Note: the PDK is modified. The flow below ran on IHP SG13G2 with a modified .lib file, in which the cells' delays, pin capacitances and power were randomly rescaled. The results are therefore not those of the original IHP SG13G2. The other PDK files (.lef, .gds, wire RC) are unchanged.

<file path="src/rtl/loop_ctrl.sv">
// loop_ctrl: PC sequencing for BeeF loop-open/loop-close with a return stack
// and a forward nesting scan that squashes the instructions of skipped loops.
// Ports: clk, reset (sync, active-high); instruction, pc, cell_zero, stall in;
//        pc_we, pc_src, pc_jump, bubble, depth, fault out.
module loop_ctrl #(
  parameter int            IW       = 9,
  parameter int            PW       = 8,
  parameter int            DEPTH    = 8,
  parameter logic [IW-1:0] OPEN_OP  = 9'h100,
  parameter logic [IW-1:0] CLOSE_OP = 9'h101
) (
  input  logic                       clk,
  input  logic                       reset,
  input  logic [IW-1:0]              instruction,
  input  logic [PW-1:0]              pc,
  input  logic                       cell_zero,
  input  logic                       stall,
  output logic                       pc_we,
  output logic                       pc_src,
  output logic [PW-1:0]              pc_jump,
  output logic                       bubble,
  output logic [$clog2(DEPTH):0]     depth,
  output logic                       fault
);

  localparam int AW = $clog2(DEPTH);
  localparam int DW = AW + 1;

  typedef enum logic [1:0] {
    S_RUN,
    S_SCAN,
    S_FLT
  } state_t;

  state_t        state_q, state_d;
  logic [DW-1:0] depth_q, depth_d;
  logic [7:0]    nest_q, nest_d;
  logic [PW-1:0] stack_q [DEPTH];
  logic          push;
  logic [AW-1:0] top;
  logic          is_open, is_close;

  assign is_open  = (instruction == OPEN_OP);
  assign is_close = (instruction == CLOSE_OP);
  // Low bits of depth-1 index the top entry, also when the stack is full.
  assign top      = AW'(depth_q - DW'(1));
  assign pc_jump  = (depth_q != '0) ? stack_q[top] + PW'(1) : '0;
  assign depth    = depth_q;

  always_comb begin
    state_d = state_q;
    depth_d = depth_q;
    nest_d  = nest_q;
    push    = 1'b0;
    pc_we   = 1'b1;
    pc_src  = 1'b0;
    bubble  = 1'b0;
    fault   = 1'b0;
    unique case (state_q)
      S_RUN: begin
        unique case (1'b1)
          is_open && !cell_zero: begin
            if (depth_q == DW'(DEPTH)) begin
              pc_we   = 1'b0;
              state_d = S_FLT;
            end else begin
              push    = 1'b1;
              depth_d = depth_q + DW'(1);
            end
          end
          is_open && cell_zero: begin
            nest_d  = 8'd1;
            state_d = S_SCAN;
          end
          is_close: begin
            if (depth_q == '0) begin
              pc_we   = 1'b0;
              state_d = S_FLT;
            end else if (!cell_zero) begin
              pc_src  = 1'b1;
            end else begin
              depth_d = depth_q - DW'(1);
            end
          end
          default: ;
        endcase
      end
      S_SCAN: begin
        bubble = 1'b1;
        if (is_close && nest_q == 8'd1) begin
          nest_d  = 8'd0;
          state_d = S_RUN;
        end else if (pc == '1) begin
          // Scanning off the end of program memory: stop, never wrap.
          pc_we   = 1'b0;
          state_d = S_FLT;
        end else if (is_open) begin
          if (nest_q == 8'd255) begin
            pc_we   = 1'b0;
            state_d = S_FLT;
          end else begin
            nest_d  = nest_q + 8'd1;
          end
        end else if (is_close) begin
          nest_d = nest_q - 8'd1;
        end
      end
      default: begin
        pc_we  = 1'b0;
        bubble = 1'b1;
        fault  = 1'b1;
      end
    endcase
    if (stall) begin
      state_d = state_q;
      depth_d = depth_q;
      nest_d  = nest_q;
      push    = 1'b0;
      pc_we   = 1'b0;
    end
    if (reset) begin
      pc_we  = 1'b0;
      bubble = 1'b1;
      fault  = 1'b0;
    end
  end

  always_ff @(posedge clk) begin
    if (reset) begin
      state_q <= S_RUN;
      depth_q <= '0;
      nest_q  <= '0;
    end else begin
      state_q <= state_d;
      depth_q <= depth_d;
      nest_q  <= nest_d;
    end
  end

  always_ff @(posedge clk) begin
    if (!reset && push) begin
      stack_q[depth_q[AW-1:0]] <= pc;
    end
  end

endmodule

</file>
<file path="config.mk">
export PLATFORM = ihp-sg13g2
export DESIGN_NAME = loop_ctrl
export DESIGN_NICKNAME = d
export VERILOG_FILES = /design/src/rtl/loop_ctrl.sv
export SDC_FILE = /design/constraint.sdc
export NUM_CORES = 1
export LEC_CHECK = 0
export ABC_AREA = 0
export BUFFER_PORTS_ARGS = -buffer_cell sg13g2_buf_2
export CAP_MARGIN = 20
export CORE_MARGIN = 24
export CORE_UTILIZATION = 50
export DETAILED_ROUTE_END_ITERATION = 12
export LIB_FILES = /design/modified/sg13g2_stdcell_typ_1p20V_25C.lib
export PLACE_DENSITY = 0.7
export SLEW_MARGIN = 20
export SYNTH_ARGS = -nofsm -noshare
export SYNTH_HDL_FRONTEND = slang
export SYNTH_SLANG_ARGS = --single-unit
</file>
<file path="constraint.sdc">
create_clock -name clk -period 2.9 [get_ports clk]
set_input_delay 0.145 -clock clk [delete_from_list [all_inputs] [get_ports clk]]
set_output_delay 0.145 -clock clk [all_outputs]
set_load 0.01 [all_outputs]
</file>
<file path="ihp-sg13g2_excerpts/config.mk">
# Some lines of ihp-sg13g2/config.mk
# A value set with ?= is a default, which the design's own settings replace.
export DONT_USE_CELLS += \
sg13g2_lgcp_1 \
sg13g2_sighold \
sg13g2_slgcp_1 \
sg13g2_dfrbp_2
export IO_PLACER_V ?= Metal2
export IO_PLACER_H ?= Metal3
export MIN_ROUTING_LAYER    ?= Metal2
export MAX_ROUTING_LAYER    ?= Metal5
</file>
<file path="ihp-sg13g2_excerpts/tech.lef">
# Some lines of ihp-sg13g2/lef/sg13g2_tech.lef
LAYER Metal1
  TYPE ROUTING ;
  DIRECTION HORIZONTAL ;
  PITCH 0.42 ;
  WIDTH 0.16 ;
END Metal1
LAYER Metal2
  TYPE ROUTING ;
  DIRECTION VERTICAL ;
  PITCH 0.48 ;
  WIDTH 0.20 ;
END Metal2
LAYER Metal3
  TYPE ROUTING ;
  DIRECTION HORIZONTAL ;
  PITCH 0.42 ;
  WIDTH 0.20 ;
END Metal3
LAYER Metal4
  TYPE ROUTING ;
  DIRECTION VERTICAL ;
  PITCH 0.48 ;
  WIDTH 0.20 ;
END Metal4
LAYER Metal5
  TYPE ROUTING ;
  DIRECTION HORIZONTAL ;
  PITCH 0.42 ;
  WIDTH 0.20 ;
END Metal5
# Some lines of ihp-sg13g2/lef/sg13g2_stdcell.lef
SITE CoreSite
  CLASS CORE ;
  SIZE 0.48 BY 3.78 ;
END CoreSite
</file>
<file path="ihp-sg13g2_excerpts/setRC.tcl">
# Some lines of ihp-sg13g2/setRC.tcl
# kohm/um and pF/um, for estimates until the routed wires are extracted.
set_layer_rc -layer Metal2 -resistance 2.53519E-03 -capacitance 1.69121E-04
set_layer_rc -layer Metal3 -resistance 1.54329E-03 -capacitance 1.82832E-04
set_layer_rc -layer Metal4 -resistance 6.31424E-04 -capacitance 1.66454E-04
set_layer_rc -layer Metal5 -resistance 6.84051E-04 -capacitance 8.57431E-05
set_wire_rc -signal -resistance 2.07259E-03 -capacitance 1.73072E-04
set_wire_rc -clock -resistance 2.48603E-03 -capacitance 1.44812E-04
</file>
<file path="ihp-sg13g2_excerpts/modified/cells.lib">
/* modified .lib: these are not the original PDK's values */
/* Excerpt of the modified library that the flow read. Cells: for some kinds of gate, the type with
   the most total area after synthesis of run 1. Some cells of the worst setup path after synthesis
   of run 1 are included. Some of that path's arcs have their delay table, with only the index
   points near the path's slews and loads. The other tables are samples, cut to their first index
   points. Everything else is left out. */
/* /design/modified/sg13g2_stdcell_typ_1p20V_25C.lib (modified) */
library (sg13g2_stdcell_typ_1p20V_25C) {
  delay_model : table_lookup;
  capacitive_load_unit (1,pf);
  leakage_power_unit : "1pW";
  time_unit : "1ns";
  voltage_unit : "1V";
  nom_voltage : 1.2;
  power_lut_template (POWER_7x7ds1) {
    variable_1 : input_transition_time;
    variable_2 : total_output_net_capacitance;
  }
  lu_table_template (TIMING_DELAY_7x7ds1) {
    variable_1 : input_net_transition;
    variable_2 : total_output_net_capacitance;
  }
  power_lut_template (passive_POWER_7x1ds1) {
    variable_1 : input_transition_time;
  }
  cell (sg13g2_a21oi_1) {
    area : 9.072;
    cell_leakage_power : 82.4234;
    pin (Y) {
      direction : "output";
      function : "!((A1*A2)+B1)";
      timing () {
        related_pin : "A2";
        timing_sense : negative_unate;
        timing_type : combinational;
        cell_rise (TIMING_DELAY_7x7ds1) {
          index_1 ("0.0186, 0.0966");
          index_2 ("0.001, 0.0234");
          values ( \
            "0.0593411, 0.201367", \
            "0.0897745, 0.237208" \
          );
        }
      }
    }
    pin (A1) {
      direction : "input";
      capacitance : 0.00325503;
    }
    pin (A2) {
      direction : "input";
      capacitance : 0.00329345;
    }
    pin (B1) {
      direction : "input";
      capacitance : 0.00310855;
    }
  }
  cell (sg13g2_and2_1) {
    area : 9.072;
    cell_leakage_power : 107.336;
    pin (X) {
      direction : "output";
      function : "(A*B)";
      timing () {
        related_pin : "A";
        timing_sense : positive_unate;
        timing_type : combinational;
        cell_rise (TIMING_DELAY_7x7ds1) {
          index_1 ("0.0966, 0.174, 0.3294, 0.6408");
          index_2 ("0.001, 0.0234, 0.039");
          values ( \
            "0.123109, 0.210306, 0.26484", \
            "0.149514, 0.237744, 0.29256", \
            "0.186832, 0.278709, 0.333219", \
            "0.236594, 0.337548, 0.391925" \
          );
        }
      }
    }
    pin (A) {
      direction : "input";
      capacitance : 0.00264426;
    }
    pin (B) {
      direction : "input";
      capacitance : 0.00263756;
    }
  }
  cell (sg13g2_buf_1) {
    area : 7.2576;
    cell_leakage_power : 155.547;
    pin (X) {
      direction : "output";
      function : "A";
      timing () {
        related_pin : "A";
        timing_sense : positive_unate;
        timing_type : combinational;
        cell_rise (TIMING_DELAY_7x7ds1) {
          index_1 ("0.0966, 0.174");
          index_2 ("0.001, 0.0234, 0.039");
          values ( \
            "0.0945907, 0.17012, 0.219877", \
            "0.118318, 0.194688, 0.244351" \
          );
        }
      }
    }
    pin (A) {
      direction : "input";
      capacitance : 0.00294241;
    }
  }
  cell (sg13g2_dfrbpq_1) {
    area : 48.9888;
    cell_leakage_power : 556.462;
    pin (Q) {
      direction : "output";
      function : "IQ";
      timing () {
        related_pin : "CLK";
        timing_sense : non_unate;
        timing_type : rising_edge;
        cell_rise (TIMING_DELAY_7x7ds1) {
          index_1 ("0.0186, 0.0966");
          index_2 ("0.001, 0.0234");
          values ( \
            "0.146933, 0.208263", \
            "0.18225, 0.24412" \
          );
        }
      }
    }
    pin (CLK) {
      direction : "input";
      capacitance : 0.00407143;
      internal_power () {
        rise_power (passive_POWER_7x1ds1) {
          index_1 ("0.0186, 0.0966, 0.174");
          values ( \
            "0.0184482, 0.017803, 0.0178471" \
          );
        }
      }
    }
    pin (D) {
      direction : "input";
      capacitance : 0.00208684;
    }
    pin (RESET_B) {
      direction : "input";
      capacitance : 0.00747739;
    }
    ff (IQ,IQN) {
      clear : "RESET_B'";
      clocked_on : "CLK";
      next_state : "D";
    }
  }
  cell (sg13g2_inv_1) {
    area : 5.4432;
    cell_leakage_power : 82.5342;
    pin (Y) {
      direction : "output";
      function : "!(A)";
      timing () {
        related_pin : "A";
        timing_sense : negative_unate;
        timing_type : combinational;
        cell_rise (TIMING_DELAY_7x7ds1) {
          index_1 ("0.0186, 0.0966");
          index_2 ("0.001, 0.0234, 0.039");
          values ( \
            "0.0185082, 0.0764072, 0.115323", \
            "0.0358501, 0.114641, 0.155108" \
          );
        }
      }
    }
    pin (A) {
      direction : "input";
      capacitance : 0.00309685;
    }
  }
  cell (sg13g2_mux2_1) {
    area : 18.144;
    cell_leakage_power : 241.412;
    pin (X) {
      direction : "output";
      function : "(!S*A0)+(S*A1)";
      timing () {
        related_pin : "A0";
        timing_sense : positive_unate;
        timing_type : combinational;
        cell_rise (TIMING_DELAY_7x7ds1) {
          index_1 ("0.0186, 0.0966, 0.174");
          index_2 ("0.001, 0.0234, 0.039");
          values ( \
            "0.0567666, 0.107509, 0.139404", \
            "0.0822841, 0.133266, 0.16523", \
            "0.0996486, 0.151272, 0.183339" \
          );
        }
      }
      internal_power () {
        related_pin : "S";
        rise_power (POWER_7x7ds1) {
          index_1 ("0.0186, 0.0966");
          index_2 ("0.001, 0.0234");
          values ( \
            "0.0149767, 0.0156047", \
            "0.014826, 0.0154221" \
          );
        }
      }
    }
    pin (A0) {
      direction : "input";
      capacitance : 0.00380935;
    }
    pin (A1) {
      direction : "input";
      capacitance : 0.00395192;
    }
    pin (S) {
      direction : "input";
      capacitance : 0.00691892;
    }
  }
  cell (sg13g2_nand2b_1) {
    area : 9.072;
    cell_leakage_power : 102.894;
    pin (Y) {
      direction : "output";
      function : "!(!A_N*B)";
      timing () {
        related_pin : "B";
        timing_sense : negative_unate;
        timing_type : combinational;
        cell_fall (TIMING_DELAY_7x7ds1) {
          index_1 ("0.0186, 0.0966");
          index_2 ("0.001, 0.0234");
          values ( \
            "0.0386125, 0.135156", \
            "0.0623925, 0.171325" \
          );
        }
      }
    }
    pin (A_N) {
      direction : "input";
      capacitance : 0.00304936;
    }
    pin (B) {
      direction : "input";
      capacitance : 0.0041145;
    }
  }
  cell (sg13g2_nor2_1) {
    area : 7.2576;
    cell_leakage_power : 85.4112;
    pin (Y) {
      direction : "output";
      function : "!(A+B)";
      timing () {
        related_pin : "A";
        timing_sense : negative_unate;
        timing_type : combinational;
        cell_rise (TIMING_DELAY_7x7ds1) {
          index_1 ("0.0186, 0.0966, 0.174");
          index_2 ("0.001, 0.0234, 0.039");
          values ( \
            "0.0532738, 0.219605, 0.333624", \
            "0.0833255, 0.259131, 0.373534", \
            "0.0996544, 0.293619, 0.409481" \
          );
        }
      }
      internal_power () {
        related_pin : "B";
        rise_power (POWER_7x7ds1) {
          index_1 ("0.0186, 0.0966");
          index_2 ("0.001, 0.0234");
          values ( \
            "0.00416524, 0.0049443", \
            "0.00400969, 0.00447199" \
          );
        }
      }
    }
    pin (A) {
      direction : "input";
      capacitance : 0.00297987;
    }
    pin (B) {
      direction : "input";
      capacitance : 0.00286068;
    }
  }
  cell (sg13g2_o21ai_1) {
    area : 9.072;
    cell_leakage_power : 192.493;
    pin (Y) {
      direction : "output";
      function : "!((A1+A2)*B1)";
      timing () {
        related_pin : "A1";
        timing_sense : negative_unate;
        timing_type : combinational;
        cell_rise (TIMING_DELAY_7x7ds1) {
          index_1 ("0.0186, 0.0966");
          index_2 ("0.001, 0.0234, 0.039");
          values ( \
            "0.0782046, 0.261644, 0.387251", \
            "0.111558, 0.299557, 0.425496" \
          );
        }
      }
    }
    pin (A1) {
      direction : "input";
      capacitance : 0.00428187;
    }
    pin (A2) {
      direction : "input";
      capacitance : 0.00424256;
    }
    pin (B1) {
      direction : "input";
      capacitance : 0.00407623;
    }
  }
  cell (sg13g2_or4_1) {
    area : 14.5152;
    cell_leakage_power : 183.681;
    pin (X) {
      direction : "output";
      function : "(A+B+C+D)";
      timing () {
        related_pin : "A";
        timing_sense : positive_unate;
        timing_type : combinational;
        cell_rise (TIMING_DELAY_7x7ds1) {
          index_1 ("0.0186, 0.0966, 0.174");
          index_2 ("0.001, 0.0234");
          values ( \
            "0.0520135, 0.105637", \
            "0.0851851, 0.138691", \
            "0.108107, 0.162564" \
          );
        }
      }
    }
    pin (A) {
      direction : "input";
      capacitance : 0.00274312;
    }
    pin (B) {
      direction : "input";
      capacitance : 0.00264698;
    }
    pin (C) {
      direction : "input";
      capacitance : 0.00261225;
    }
    pin (D) {
      direction : "input";
      capacitance : 0.00252523;
    }
  }
  cell (sg13g2_tiehi) {
    area : 7.2576;
    cell_leakage_power : 62.1307;
    pin (L_HI) {
      direction : "output";
      function : "1";
    }
  }
  cell (sg13g2_xnor2_1) {
    area : 14.5152;
    cell_leakage_power : 286.307;
    pin (Y) {
      direction : "output";
      function : "!(A^B)";
      timing () {
        related_pin : "A";
        timing_sense : non_unate;
        timing_type : combinational;
        cell_rise (TIMING_DELAY_7x7ds1) {
          index_1 ("0.0186, 0.0966");
          index_2 ("0.001, 0.0234, 0.039");
          values ( \
            "0.0440608, 0.150996, 0.223841", \
            "0.0663696, 0.177052, 0.250192" \
          );
        }
      }
    }
    pin (A) {
      direction : "input";
      capacitance : 0.0081516;
    }
    pin (B) {
      direction : "input";
      capacitance : 0.00737805;
    }
  }
}
</file>
(results with the modified .lib)
# --- Word-level counts from Yosys, hierarchy flattened ---
# Memories as Yosys holds them, arrays and structs flattened.
# Cells that the tools add are included.
word_totals:
  reg_bits: 14
  mem_bits_rw: 64
  input_bits: 21
  output_inout_bits: 16
  elab_cells: 87
  mem_count: 1
op_classes:
  add_sub_neg: 5
  n_eq_ne: 19
  muxes: 43
  bitwise: 1
  n_reduce_logical: 15
memory_table:
  columns: ["name", "depth", "word_bits", "read_ports", "rd_ports_with_merged_regs", "wr", "line", "source"]
  rows:
  - ["stack_q", 8, 8, 1, 0, 1, "38", "logic [PW-1:0] stack_q [DEPTH];"]
op_table:
  columns: ["operator", "n"]
  rows:
  - ["$mux W8", 7]
  - ["$mux W1", 21]
  - ["$ne A4 B4 Y1 const B", 5]
  - ["$eq A9 B9 Y1 const B", 2]
  - ["$add A8 B1 Y8 const B", 2]
  - ["$eq A8 B8 Y1 const B", 2]
  - ["$pmux W8 S2", 1]
  - ["$mux W2", 6]
  - ["$mux W4", 3]
  - ["$reduce_and A6 Y1", 2]
  - ["$ne A3 B3 Y1 const B", 3]
  - ["$eq A8 B1 Y1 const B", 1]
  - ["$ne A2 B2 Y1 const B", 4]
  - ["$pmux W4 S2", 1]
  - ["$sub A8 B1 Y8 const B", 1]
  - ["$reduce_and A7 Y1", 1]
  - ["$pmux W2 S3", 1]
  - ["$add A4 B1 Y4 const B", 1]
  - ["$eq A4 B4 Y1 const B", 1]
  - ["$logic_and A1 B1 Y1", 4]
  - ["$logic_not A4 Y1", 1]
  - ["$pmux W1 S2", 2]
  - ["$pmux W2 S2", 1]
  - ["$reduce_bool A2 Y1", 2]
  - ["other kinds (7)", 8]

# --- Logic depth before layout (Yosys ltp) ---
# Gate-level depths: netlist of run 1.
depth:
  ltp_word: 8
  mapped_depth: 10
  mapped_depth_nobuf: 7

# --- Worst setup path after synthesis of run 1 ---
# OpenSTA, ideal clock, no wires.
synth_path:
  path_type: "register -> output"
  from: "register depth_q[1], in the netlist depth[1]"
  to: "output pc_jump[6]"
  arrival_time_ns: 1.511
  required_time_ns: 2.755
  path_slack_ns: 1.244
  stages_incl_launch_ff: 10
  n_path_buf: 3
  cell_sequence: "dfrbpq_1 > buf_2 > buf_2 > and2_1 > a22oi_1 > a221oi_1 > buf_1 > and2_1 > nand2b_1 > a21oi_1"
synth_between:
  elab_chain_cells: 4
  elab_cells_between_ends: 5
  cone_classes: "add/sub: 2; mux: 1; reduce/logical: 1; memory: 1"
synth_lines:
  columns: ["element", "line", "source"]
  rows:
  - ["from (decl)", "36", "logic [DW-1:0] depth_q, depth_d;"]
  - ["from (signal assigned)", "135", "depth_q <= depth_d;"]
  - ["$sub A4 B1 Y4", null, null]
  - ["$mem_v2 Z8 W8", null, null]
  - ["$add A8 B1 Y8", "47", "assign pc_jump = (depth_q != '0) ? stack_q[top] + PW'(1) : '0;"]
  - ["$mux W8 (*)", "47", null]
  - ["to (decl)", "20", "output logic [PW-1:0] pc_jump,"]
# Every way passes the cells marked *; elsewhere a longest branch is shown, timed or not.

# --- Worst setup path after layout of run 1 ---
layout_path:
  from: "register depth_q[0], in the netlist depth[0]"
  to: "output pc_jump[7]"
# The elaborated chain is that of the path after synthesis.

# --- The excerpt's cells in the synthesized netlist of run 1 ---
synth_cells_by_type:
  columns: ["lib_cell", "n", "area_um2"]
  rows:
  - ["dfrbpq_1", 78, 3821.1]
  - ["mux2_1", 71, 1288.2]
  - ["nor2_1", 31, 225.0]
  - ["a21oi_1", 24, 217.7]
  - ["nand2b_1", 22, 199.6]
  - ["o21ai_1", 18, 163.3]
  - ["buf_1", 20, 145.2]
  - ["xnor2_1", 7, 101.6]
  - ["and2_1", 11, 99.8]
  - ["inv_1", 9, 49.0]
  - ["or4_1", 3, 43.5]
  - ["tiehi", 1, 7.3]
  - ["types not in the excerpt (20)", 118, 1511.2]
  - ["all cells", 413, 7872.5]

# --- Cell delays on the worst setup path before layout of run 1 ---
# OpenSTA, ideal clock, no wires.
synth_launch:
  path_type: "register -> output"
  launch_clk_at_ns: 0.0000
synth_path_arcs:
  columns: ["lib_cell", "arc", "edge_in_out", "in_slew_ns", "fanout", "output_load_pF", "arc_delay_ns", "out_arrival_ns"]
  rows:
  - ["dfrbpq_1", "CLK->Q", "rise->rise", 0.0000, 2, 0.0135, 0.1726, 0.1726]
  - ["buf_2", "A->X", "rise->rise", 0.0611, 7, 0.0314, 0.1408, 0.3133]
  - ["buf_2", "A->X", "rise->rise", 0.0855, 10, 0.0716, 0.2212, 0.5345]
  - ["and2_1", "A->X", "rise->rise", 0.1760, 1, 0.0034, 0.1594, 0.6939]
  - ["a22oi_1", "A2->Y", "rise->fall", 0.0419, 2, 0.0065, 0.0877, 0.7816]
  - ["a221oi_1", "A2->Y", "fall->rise", 0.0859, 1, 0.0030, 0.1755, 0.9571]
  - ["buf_1", "A->X", "rise->rise", 0.1183, 5, 0.0223, 0.1732, 1.1303]
  - ["and2_1", "A->X", "rise->rise", 0.1139, 3, 0.0148, 0.1828, 1.3131]
  - ["nand2b_1", "B->Y", "rise->fall", 0.0922, 1, 0.0032, 0.0719, 1.3850]
  - ["a21oi_1", "A2->Y", "fall->rise", 0.0420, 1, 0.0100, 0.1262, 1.5112]
synth_path_end:
  arrival_time_ns: 1.5112
  required_time_ns: 2.7550
  path_slack_ns: 1.2438

(results with the modified .lib)
==> summary.md, run 1 <==
| Metric | Value |
|---|---|
| Post-synthesis cell type count | 32 |
| Setup bufs post-CTS | 0 |
| XOR/XNOR Fraction of Synth Area | approximately 1.8% |
| Max Slew Vio Count | 0 |
| Max stage delay on crit path | 0.39 ns |
| Num ports | 37 |
| Vias in the first global route | 3,391 |
| RSZ-0062 raised after global routing | no |
| Vias | between 3,000 and 4,000 |
| Grt ovf | 0 |
| Synth-to-layout area growth | 15.3% |
| Share of layout cells above drive strength 1 | 11.5% |
| Post-DP HPWL | between 10,000 and 15,000 um |
| Pre-antenna DRT Iters | 4 |
| Sw Pwr | 0.000403 W |
| H-tree depth | 4 |
| Failing checks | fanout limit |
| Leakage | about 460 nW |
| Worst EP required | 2.76 ns |
| CTS Root Cell | buf_4 |
| Crit path capture type | output pin |
| Drt initial violations | 154 |
| Initial core utilization | roughly 52% |
| Worst slew pin tran | between 0.5 and 0.6 ns |
| Worst min-delay path class | in -> reg |
| Metal4 WL | 306 um |
| Critical Path Source | depth[0]$_SDFFE_PP0P_ |
| Die width | 173 um |
| Flop pwr share | around two thirds |
| Cell Area, Synth | 7870 sq um |
| Clock transition at path regs | 0.05 ns |
| CTS tree | built |
| Mapped Avg Cell Area | 19.1 sq um |
| Initial antenna violation count | 0 |
| Largest family of logic cells by synthesized area | multiplexers |
| PortBufs | 36 |
| Residual DRC | 0 |
| Clock Power Share | 33.0% |
| Setup TNS | 0 ns |
| Global-route wire length before repair | between 20,000 and 25,000 um |
| Final WL | 14,900 um |
| DP Area | ~8700 sq um |
| Min cycle time layout | 2.67 ns |
| Worst IR drop on VDD | approximately 0.0034 V |
| CTS resizes | 0 |
| Mapped Cells | 413 |
| Min-delay src | reset |
| Vias per Instance | around 6.1 |
| Routability-driven placement congestion ratio | 0.578 |
| Yosys warns | 1 |
| Worst Path Arrival | 2.52 ns |
| Crit path max fanout | 8 |
| Tap Cells | 0 |
| Skew final | approximately 0.0099 ns |
| Row Count | 32 |
| Switch share | a little over a tenth |
| Rel. slew slack | 76.6% |
| Setup Crit Path Kind | reg -> out |
| Top_reg_cell synth | dfrbpq_1 |
| CP max stage cell | a221oi_1 |
| CTS Buf Count | 17 |
| Cell area after layout | 9080 sq um |
| GRT Util Overall | 6.76% |
| Maxcap violations | 0 |
| Cell Chain, Critical Path | buf_1 > inv_1 > mux2_1 > nand2_1 > a221oi_1 > nand3_1 > xnor2_1 > nor2_1 > buf_2 |
| Crit path launch type | flop |
| Wire per inst | approximately 28 um |
| Mux cell area share after synthesis | 21.2% |
| Cell Int Power | 0.00331 W |
| Post-CTS Hold Buffers | 0 |
| Register area share after synthesis | 48.5% |
| Full die area | about 30,000 sq um |
| Die height | 173 um |
| Critical R2R Launch | depth[0]$_SDFFE_PP0P_ |
| WHS | 0.0664 ns |
| Fillers | 763 |
| Simple-gate area share of the yosys netlist | between 10% and 20% |
| Gate power share | 1.8% |
| Post-synthesis register bit count | 78 |
| Complex-gate fraction of the synthesized area | approximately 6.5% |
| Final hold vios | 0 |
| Period utilisation layout | 92.0% |
| Post-Place Worst Slack | roughly 0.67 ns |
| Antenna Nets Post-Route | 0 |
| Max-fanout violation count | 1 |
| Core footprint | 15,200 sq um |
| Setup-failing EPs final | 0 |
| Final Worst Setup Slack | 0.231 ns |
| Clock buffer depth | 2 |
| Metal3 WL | 7290 um |
| Final net count | 559 |
| Clk sinks | between 70 and 80 |
| Largest net degree at the start of global routing | 17 |
| Max Clk Rate | around 370 MHz |
| ANT cells | 0 |
| PD cells | roughly 410 nW/um^2 |
| Wl on Metal2 | 7310 um |
| Clk Latency, worst-skew pair | 0.44 ns |
| Outcome | finished, violations left |
-- worst max-delay path, delay by kind of cell (launching register included) --
kind / cells / cell delay [ns]
DFF: 1 / 0.28
AOI/OAI and AO/OA: 1 / 0.39
buffers and inverters: 3 / 0.61
xor gates and xnor gates: 1 / 0.14
and+or+nand+nor: 3 / 0.49
muxes: 1 / 0.17
-- final timing paths --
check                                 end  cells past startpoint  slack, ns
setup / recovery               pc_jump[7]                      9       0.23
hold / removal     nest_q[3]$_SDFFE_PP0P_                      4       0.07
setup reg to reg  stack_q[3][5]$_DFFE_PP_                      5       0.98
hold reg to reg   stack_q[0][0]$_DFFE_PP_                      1       0.28
-- cell usage after synthesis (5+ instances only) --
library cell | number | area, sq um
dfrbpq_1 | 78 | 3820
mux2_1 | 71 | 1290
nor2_1 | 31 | 225
a21oi_1 | 24 | 218
nand2b_1 | 22 | 200
buf_1 | 20 | 145
nand2_1 | 18 | 131
o21ai_1 | 18 | 163
nand3_1 | 16 | 145
and2_1 | 11 | 99.8
nor3_1 | 11 | 99.8
buf_2 | 10 | 90.7
mux4_1 | 10 | 381
inv_1 | 9 | 49.0
nand4_1 | 7 | 76.2
xnor2_1 | 7 | 102
a22oi_1 | 6 | 65.1
nor2b_1 | 6 | 54.4
and3_1 | 5 | 63.5
-- placed cells by master (no fill, tap or decap), types with 10 or more instances in the layout --
cell,synthesis,routed
a21oi_1,24,24
and2_1,11,11
buf_1,20,25
buf_2,10,38
buf_8,1,16
dfrbpq_1,78,78
mux2_1,71,71
mux4_1,10,10
nand2_1,18,18
nand2b_1,22,22
nand3_1,16,16
nor2_1,31,31
nor3_1,11,11
o21ai_1,18,18
tiehi,1,78
-- per-stage QoR --
stage / utilization (%) / instances / total power [W]
after detailed placement: 57.1 / 519 / 0.00252
final: 59.9 / 538 / 0.00371
after CTS: 59.9 / 538 / 0.00372
after global placement: 57.1 / 519 / 0.00252
after global routing: 59.9 / 538 / 0.00378
after floorplan: - / 490 / 0.00249
-- routing by layer --
metal / share of wire, % / vias to the layer above / GRT usage (%)
Metal5: 0.054 / - / 0
Metal4: 2.1 / 2 / 0
Metal3: 49 / 61 / 11.8
Metal2: 49 / 1517 / 15.6
Metal1: - / 1705 / -
-- flip-flops by register name, indices dropped and copies added (netlist names) --
register / count
depth: 4
stack_q: 64
state_q: 2
nest_q: 8
-- power groups by stage --
stage / Combinational, W / Clock [W] / Sequential (W)
6_report: 0.0000673 / 0.00123 / 0.00242
5_1_grt: 0.0000738 / 0.00129 / 0.00242
4_1_cts: 0.0000655 / 0.00124 / 0.00242
3_5_place_dp: 0.0000654 / 0 / 0.00245
3_3_place_gp: 0.0000650 / 0 / 0.00245
2_1_floorplan: 0.0000388 / 0 / 0.00245
-- final cells by class --
cell class                      count  area [sq um]  area share (%)
Tie cell                           78           566            6.24
Clock buffer                       19           421            4.64
Timing Repair Buffer               63           526            5.80
Multi-Input combinational cell    291          3690            40.7
Inverter                            9          49.0           0.540
Sequential cell                    78          3820            42.1
-- cell families (layout without fill, tap and decap cells) --
logic type | after synthesis | after routing
multiplexers | 81 | 81
flip-flops | 78 | 78
buffers and inverters | 43 | 91
XOR/XNOR | 10 | 10
other | 1 | 78
AO/OA/AOI/OAI | 53 | 53
AND/OR/NAND/NOR | 147 | 147
Note: power is estimated with default switching activity, not from simulation.
==> run 2, diff against run 1 <==
--- a/config.mk
+++ b/config.mk
@@ -10,9 +10,11 @@
 export CAP_MARGIN = 20
 export CORE_MARGIN = 24
 export CORE_UTILIZATION = 50
+export CTS_BUF_LIST = sg13g2_buf_8
 export DETAILED_ROUTE_END_ITERATION = 12
 export LIB_FILES = /design/modified/sg13g2_stdcell_typ_1p20V_25C.lib
 export PLACE_DENSITY = 0.7
+export SETUP_SLACK_MARGIN = 0.3
 export SLEW_MARGIN = 20
 export SYNTH_ARGS = -nofsm -noshare
 export SYNTH_HDL_FRONTEND = slang
(results with the modified .lib)
==> run 2 against run 1 <==
Against the previous run: cell count up 0.37%; flip-flop and latch count unchanged; utilization grew 0.060 points; worst setup slack improved by 0.29 ns; highest routed layer is now Metal4; combinational power about the same; final area about the same; clock-buffer cell count down 2; sequential share of layout area hardly changed; largest power group unchanged; die area did not move; the run still ends with fanout limit unresolved.
==> summary.md, run 2 (synthesis results as in run 1) <==
| Metric | Value |
|---|---|
| Full die area | 30,100 sq um |
| Crit path capture type | output pin |
| CTS resizes | 0 |
| Worst EP required | 2.76 ns |
| Residual DRC | 0 |
| Maxcap violations | 0 |
| Crit path max fanout | 8 |
| ANT cells | 0 |
| Final hold vios | 0 |
| Crit path launch type | flop |
| Final net count | 561 |
| Tap Cells | 0 |
| Clock transition at path regs | 0.04 ns |
| Max reg flops | 64 |
| GRT Util Overall | 6.79% |
| CTS Root Cell | buf_8 |
| Worst IR drop on VDD | approximately 0.0034 V |
| Min cycle time layout | 2.38 ns |
| PortBufs | 36 |
| Final WL | 15,000 um |
| Switch share | between 10% and 20% |
| Skew final | 0.00606 ns |
| Period utilisation layout | 82.1% |
| Wire per inst | 27.7 um |
| Max-fanout violation count | 1 |
| Vias in the first global route | around 3,400 |
| Wl on Metal2 | 7440 um |
| Row Count | 32 |
| Core footprint | approximately 15,000 sq um |
| CTS tree | built |
| Clock buffer depth | 2 |
| H-tree depth | 4 |
| Largest net degree at the start of global routing | 17 |
| Sw Pwr | 0.000406 W |
| Initial core utilization | 52.0% |
| Setup Crit Path Kind | reg -> out |
| Worst min-delay path class | in -> reg |
| Max Slew Vio Count | 0 |
| Final Worst Setup Slack | 0.519 ns |
| CTS Buf Count | 17 |
| Antenna Nets Post-Route | 0 |
| Flop pwr share | roughly 66% |
| Pre-antenna DRT Iters | 4 |
| WHS | 0.209 ns |
| Post-CTS Hold Buffers | 0 |
| Max Clk Rate | 420 MHz |
| Power Total | between 0.003 and 0.004 W |
| Failing checks | fanout limit |
| Metal3 WL | 7270 um |
| Die height | 173 um |
| Grt ovf | 0 |
| Vias per Instance | 6.12 |
| Setup-failing EPs final | 0 |
| Leakage | 462 nW |
| Post-Place Worst Slack | approximately 0.67 ns |
| Setup TNS | 0 ns |
| Synth-to-layout area growth | 15.4% |
| Vias | 3,307 |
| Initial antenna violation count | 0 |
| Metal4 WL | 263 um |
| Worst slew pin tran | 0.566 ns |
| Rel. slew slack | a little under 80% |
| Most frequent cells in the layout | dfrbpq_1, tiehi, mux2_1 |
| Post-DP HPWL | between 10,000 and 15,000 um |
| Worst Path Arrival | between 2 and 2.5 ns |
| Share of layout cells above drive strength 1 | 11.5% |
| Num ports | 37 |
| Routability-driven placement congestion ratio | 0.578 |
| PD cells | 405 nW/um^2 |
| Setup bufs post-CTS | 0 |
| Clk Latency, worst-skew pair | between 0.2 and 0.3 ns |
| Gate power share | 1.8% |
| Outcome | finished, violations left |
| Cell Int Power | 0.00328 W |
| Die width | 173 um |
| Drt initial violations | between 200 and 250 |
| RSZ-0062 raised after global routing | no |
| Clock Power Share | around a third |
| Fillers | between 700 and 800 |
| Global-route wire length before repair | 23,300 um |
| Clk sinks | just under 80 |
[run 2: cell types whose count changed in the layout (fill, tap and decap cells not counted)]
cell	previous run	this run
buf_4	3	0
buf_2	38	40
inv_1	9	11
buf_8	16	17
[run 2: routing by layer]
layer	vias to the layer above	GRT usage (%)	part of all wire, %
Metal1	1708	-	-
Metal2	1522	15.9	50
Metal3	77	11.6	49
Metal4	0	0	1.8
Metal5	-	0	0
[run 2: power groups by stage]
| stage | registers, W | logic (W) | clock network, W |
|---|---|---|---|
| 2_1_floorplan | 0.00245 | 0.0000388 | 0 |
| 3_3_place_gp | 0.00245 | 0.0000650 | 0 |
| 3_5_place_dp | 0.00245 | 0.0000654 | 0 |
| 4_1_cts | 0.00242 | 0.0000655 | 0.00120 |
| 5_1_grt | 0.00242 | 0.0000738 | 0.00125 |
| 6_report | 0.00242 | 0.0000673 | 0.00119 |
[run 2: final cells by class]
type	count	area, sq um	share of cell area, %
timing repair buffer	65	544	5.99
tie	78	566	6.23
sequential	78	3820	42.1
clock buffer	17	401	4.41
clock inverter	2	10.9	0.120
multi-input combinational	291	3690	40.6
inverter	9	49.0	0.539
[run 2: metrics by stage]
stage,area (sq um),util (%),std cells
global route,9080,59.9,540
finish,9080,59.9,540
floorplan,8430,-,490
CTS,9070,59.8,538
global placement,8650,57.1,519
detailed placement,8650,57.1,519
[run 2: worst max-delay path, cell delays in order (launching register included)]
cell      delay (ns)
dfrbpq_1        0.28
buf_1           0.28
inv_1           0.22
nor2_1          0.30
nand2_1         0.14
a22oi_1         0.17
nand3_1         0.20
xnor2_1         0.12
nor2_1          0.10
buf_2           0.13
[run 2: final timing paths]
| check | from | endpoint | slack [ns] | cells past startpoint |
|---|---|---|---|---|
| max | depth[0]$_SDFFE_PP0P_ | pc_jump[7] | 0.52 | 9 |
| max reg2reg | depth[0]$_SDFFE_PP0P_ | stack_q[3][5]$_DFFE_PP_ | 0.96 | 5 |
| min reg2reg | stack_q[7][0]$_DFFE_PP_ | stack_q[7][0]$_DFFE_PP_ | 0.28 | 1 |
| min | reset | nest_q[3]$_SDFFE_PP0P_ | 0.21 | 4 |
==> run 3, diff against run 2 <==
==> constraint.sdc (replaced) <==
create_clock -name clk -period 2.38 [get_ports clk]
set_input_delay 0.119 -clock clk [delete_from_list [all_inputs] [get_ports clk]]
set_output_delay 0.119 -clock clk [all_outputs]
set_load 0.01 [all_outputs]
(results with the modified .lib)
==> run 3 against run 2 <==
Against the previous run: the flow still finishes with violations (fanout limit); sequential power rose by 22%; flip-flop and latch count did not move; total power rose by 22%; utilization rose by 1.4 points; non-clock buffer count rose by 8; wire length fell by 0.52%; global-route usage fell by 0.090 points; clock skew rose by 0.0097 ns; critical path depth rose by 2; largest power group unchanged.
==> summary.md, run 3 (synthesis results as in run 1) <==
| Metric | Value |
|---|---|
| Final net count | 569 |
| Setup Crit Path Kind | reg -> out |
| Leakage | 450 nW |
| Most used cell, CP | buf_2 |
| Final hold vios | 0 |
| WHS Endpoint | depth[0]$_SDFFE_PP0P_ |
| CTS tree | built |
| Initial antenna violation count | 0 |
| Max-fanout violation count | 1 |
| Vias in the first global route | between 3,000 and 4,000 |
| Tap Cells | 0 |
| Placed Cells | 525 |
| Outcome | finished, violations left |
| Final core occ | 61.3% |
| Worst slew pin tran | 0.520 ns |
| Max Clk Rate | 514 MHz |
| Num ports | 37 |
| Min-delay src | stall |
| Crit path capture type | output pin |
| Vias | 3,361 |
| Period utilisation layout | between 80% and 90% |
| Crit path launch type | flop |
| Residual DRC | 0 |
| Routability-driven placement congestion ratio | 0.571 |
| Max Slew Vio Count | 0 |
| Clock buffer depth | 2 |
| Layout Cells excl Fill | 548 |
| RSZ-0062 raised after global routing | yes |
| Wire per inst | approximately 27 um |
| Pre-antenna DRT Iters | 4 |
| Clk sinks | 78 |
| Post-DP HPWL | ~11,000 um |
| Most common cell after layout, fill and taps aside | tiehi |
| Failing checks | fanout limit |
| Global-route wire length before repair | 23,300 um |
| Vias per Instance | 6.13 |
| Core footprint | 15,200 sq um |
| Die width | 173 um |
| Die height | 173 um |
| Initial core utilization | 52.0% |
| Antenna Nets Post-Route | 0 |
| Worst min-delay path class | in -> reg |
| Full die area | 30,100 sq um |
| Worst Path Arrival | 1.83 ns |
| Reg2reg end | stack_q[7][7]$_DFFE_PP_ |
| ANT cells | 0 |
| H-tree depth | 4 |
| CTS Root Cell | buf_8 |
| Min cycle time layout | around 1.9 ns |
| Worst hold path cell count | 4 |
| Cell Chain, Critical Path | buf_8 > buf_4 > mux4_1 > mux2_1 > nand2_1 > a221oi_1 > buf_2 > nand3_1 > xnor2_1 > nor2_2 > buf_2 |
| Final WL | 14,900 um |
| Drt initial violations | 200 |
| Critical R2R Launch | state_q[0]$_SDFFE_PP0P_ |
| Skew final | between 0.015 and 0.02 ns |
| Share of layout cells above drive strength 1 | 15.0% |
| GRT Util Overall | 6.70% |
| Largest net degree at the start of global routing | 17 |
| Max stage delay on crit path | 0.23 ns |
| CP max stage cell | dfrbpq_2 |
| Grt ovf | 0 |
| Reg2Reg Setup Slack | around 0.60 ns |
| Crit path max fanout | 7 |
| FF+latch area | 3830 sq um |
| Clock transition at path regs | 0.04 ns |
| Clk Latency, worst-skew pair | 0.30 ns |
| Worst EP required | approximately 2.3 ns |
| Most frequent cells in the layout | tiehi, dfrbpq_1, mux2_1 |
| Fillers | 782 |
| Worst IR drop on VDD | 0.00713 V |
| Row Count | 32 |
| Cell area after layout | 9290 sq um |
| Setup TNS | 0 ns |
| Post-CTS Hold Buffers | 0 |
| PD cells | about 480 nW/um^2 |
| DP Area | between 8000 and 9000 sq um |
| PortBufs | 36 |
| R2r worst-path depth | 7 |
| Max reg flops | 64 |
| Maxcap violations | 0 |
| Rel. slew slack | 79.3% |
| CTS Buf Count | 17 |
| Multi-input logic area | 3720 sq um |
| Synth-to-layout area growth | 18.0% |
| Setup-failing EPs final | 0 |
[run 3: layout make-up]
cell class,count,share of cell area [%]
Multi-Input combinational cell,291,40.1
Inverter,9,0.547
Timing Repair Buffer,73,7.64
Clock inverter,2,0.117
Clock buffer,17,4.32
Tie cell,78,6.09
Sequential cell,78,41.2
[run 3: repair_timing]
action / 4_1_cts / 5_1_grt
pin swaps: 2 / 2
resized for setup: 11 / 16
setup buffers: 1 / 3
setup endpoints to repair: 4 / 6
[run 3: critical path: cells and delay by family (launching register included)]
kind	cells	cell delay, ns
flip-flops	1	0.23
buffers and inverters	4	0.54
XOR/XNOR	1	0.13
AND/OR/NAND/NOR	3	0.31
AO/OA/AOI/OAI	1	0.11
multiplexers	2	0.21
[run 3: report_power, final]
group	switching [W]	internal (W)
logic	0.0000512	0.0000307
registers	0.000000484	0.00295
clock network	0.000433	0.00101
[run 3: through the flow]
step	setup WS [ns]	hold slack, ns	power, W
finish	0.434	0.151	0.00448
global route	0.298	0.132	0.00455
CTS	0.309	0.141	0.00449
detailed placement	0.343	0.273	0.00307
global placement	0.366	0.273	0.00307
floorplan	0.750	0.262	0.00304
[run 3: how the worst max path moves through the flow]
stage / startpoint / to / slack, ns
after floorplan: depth[1]$_SDFFE_PP0P_ / pc_jump[6] / 0.75
after CTS: depth[2]$_SDFFE_PP0P_ / pc_jump[6] / 0.31
after global placement: instruction[6] / stack_q[4][5]$_DFFE_PP_ / 0.37
after global routing: depth[1]$_SDFFE_PP0P_ / pc_jump[6] / 0.30
after detailed placement: instruction[6] / stack_q[7][2]$_DFFE_PP_ / 0.34
final: depth[1]$_SDFFE_PP0P_ / pc_jump[7] / 0.43
[run 3: layer usage]
metal	global-route usage [%]	up-vias	wire, um
Metal2	16.1	1566	7550
Metal5	0	-	0
Metal3	11.2	71	7030
Metal4	0	0	311
Metal1	-	1724	-
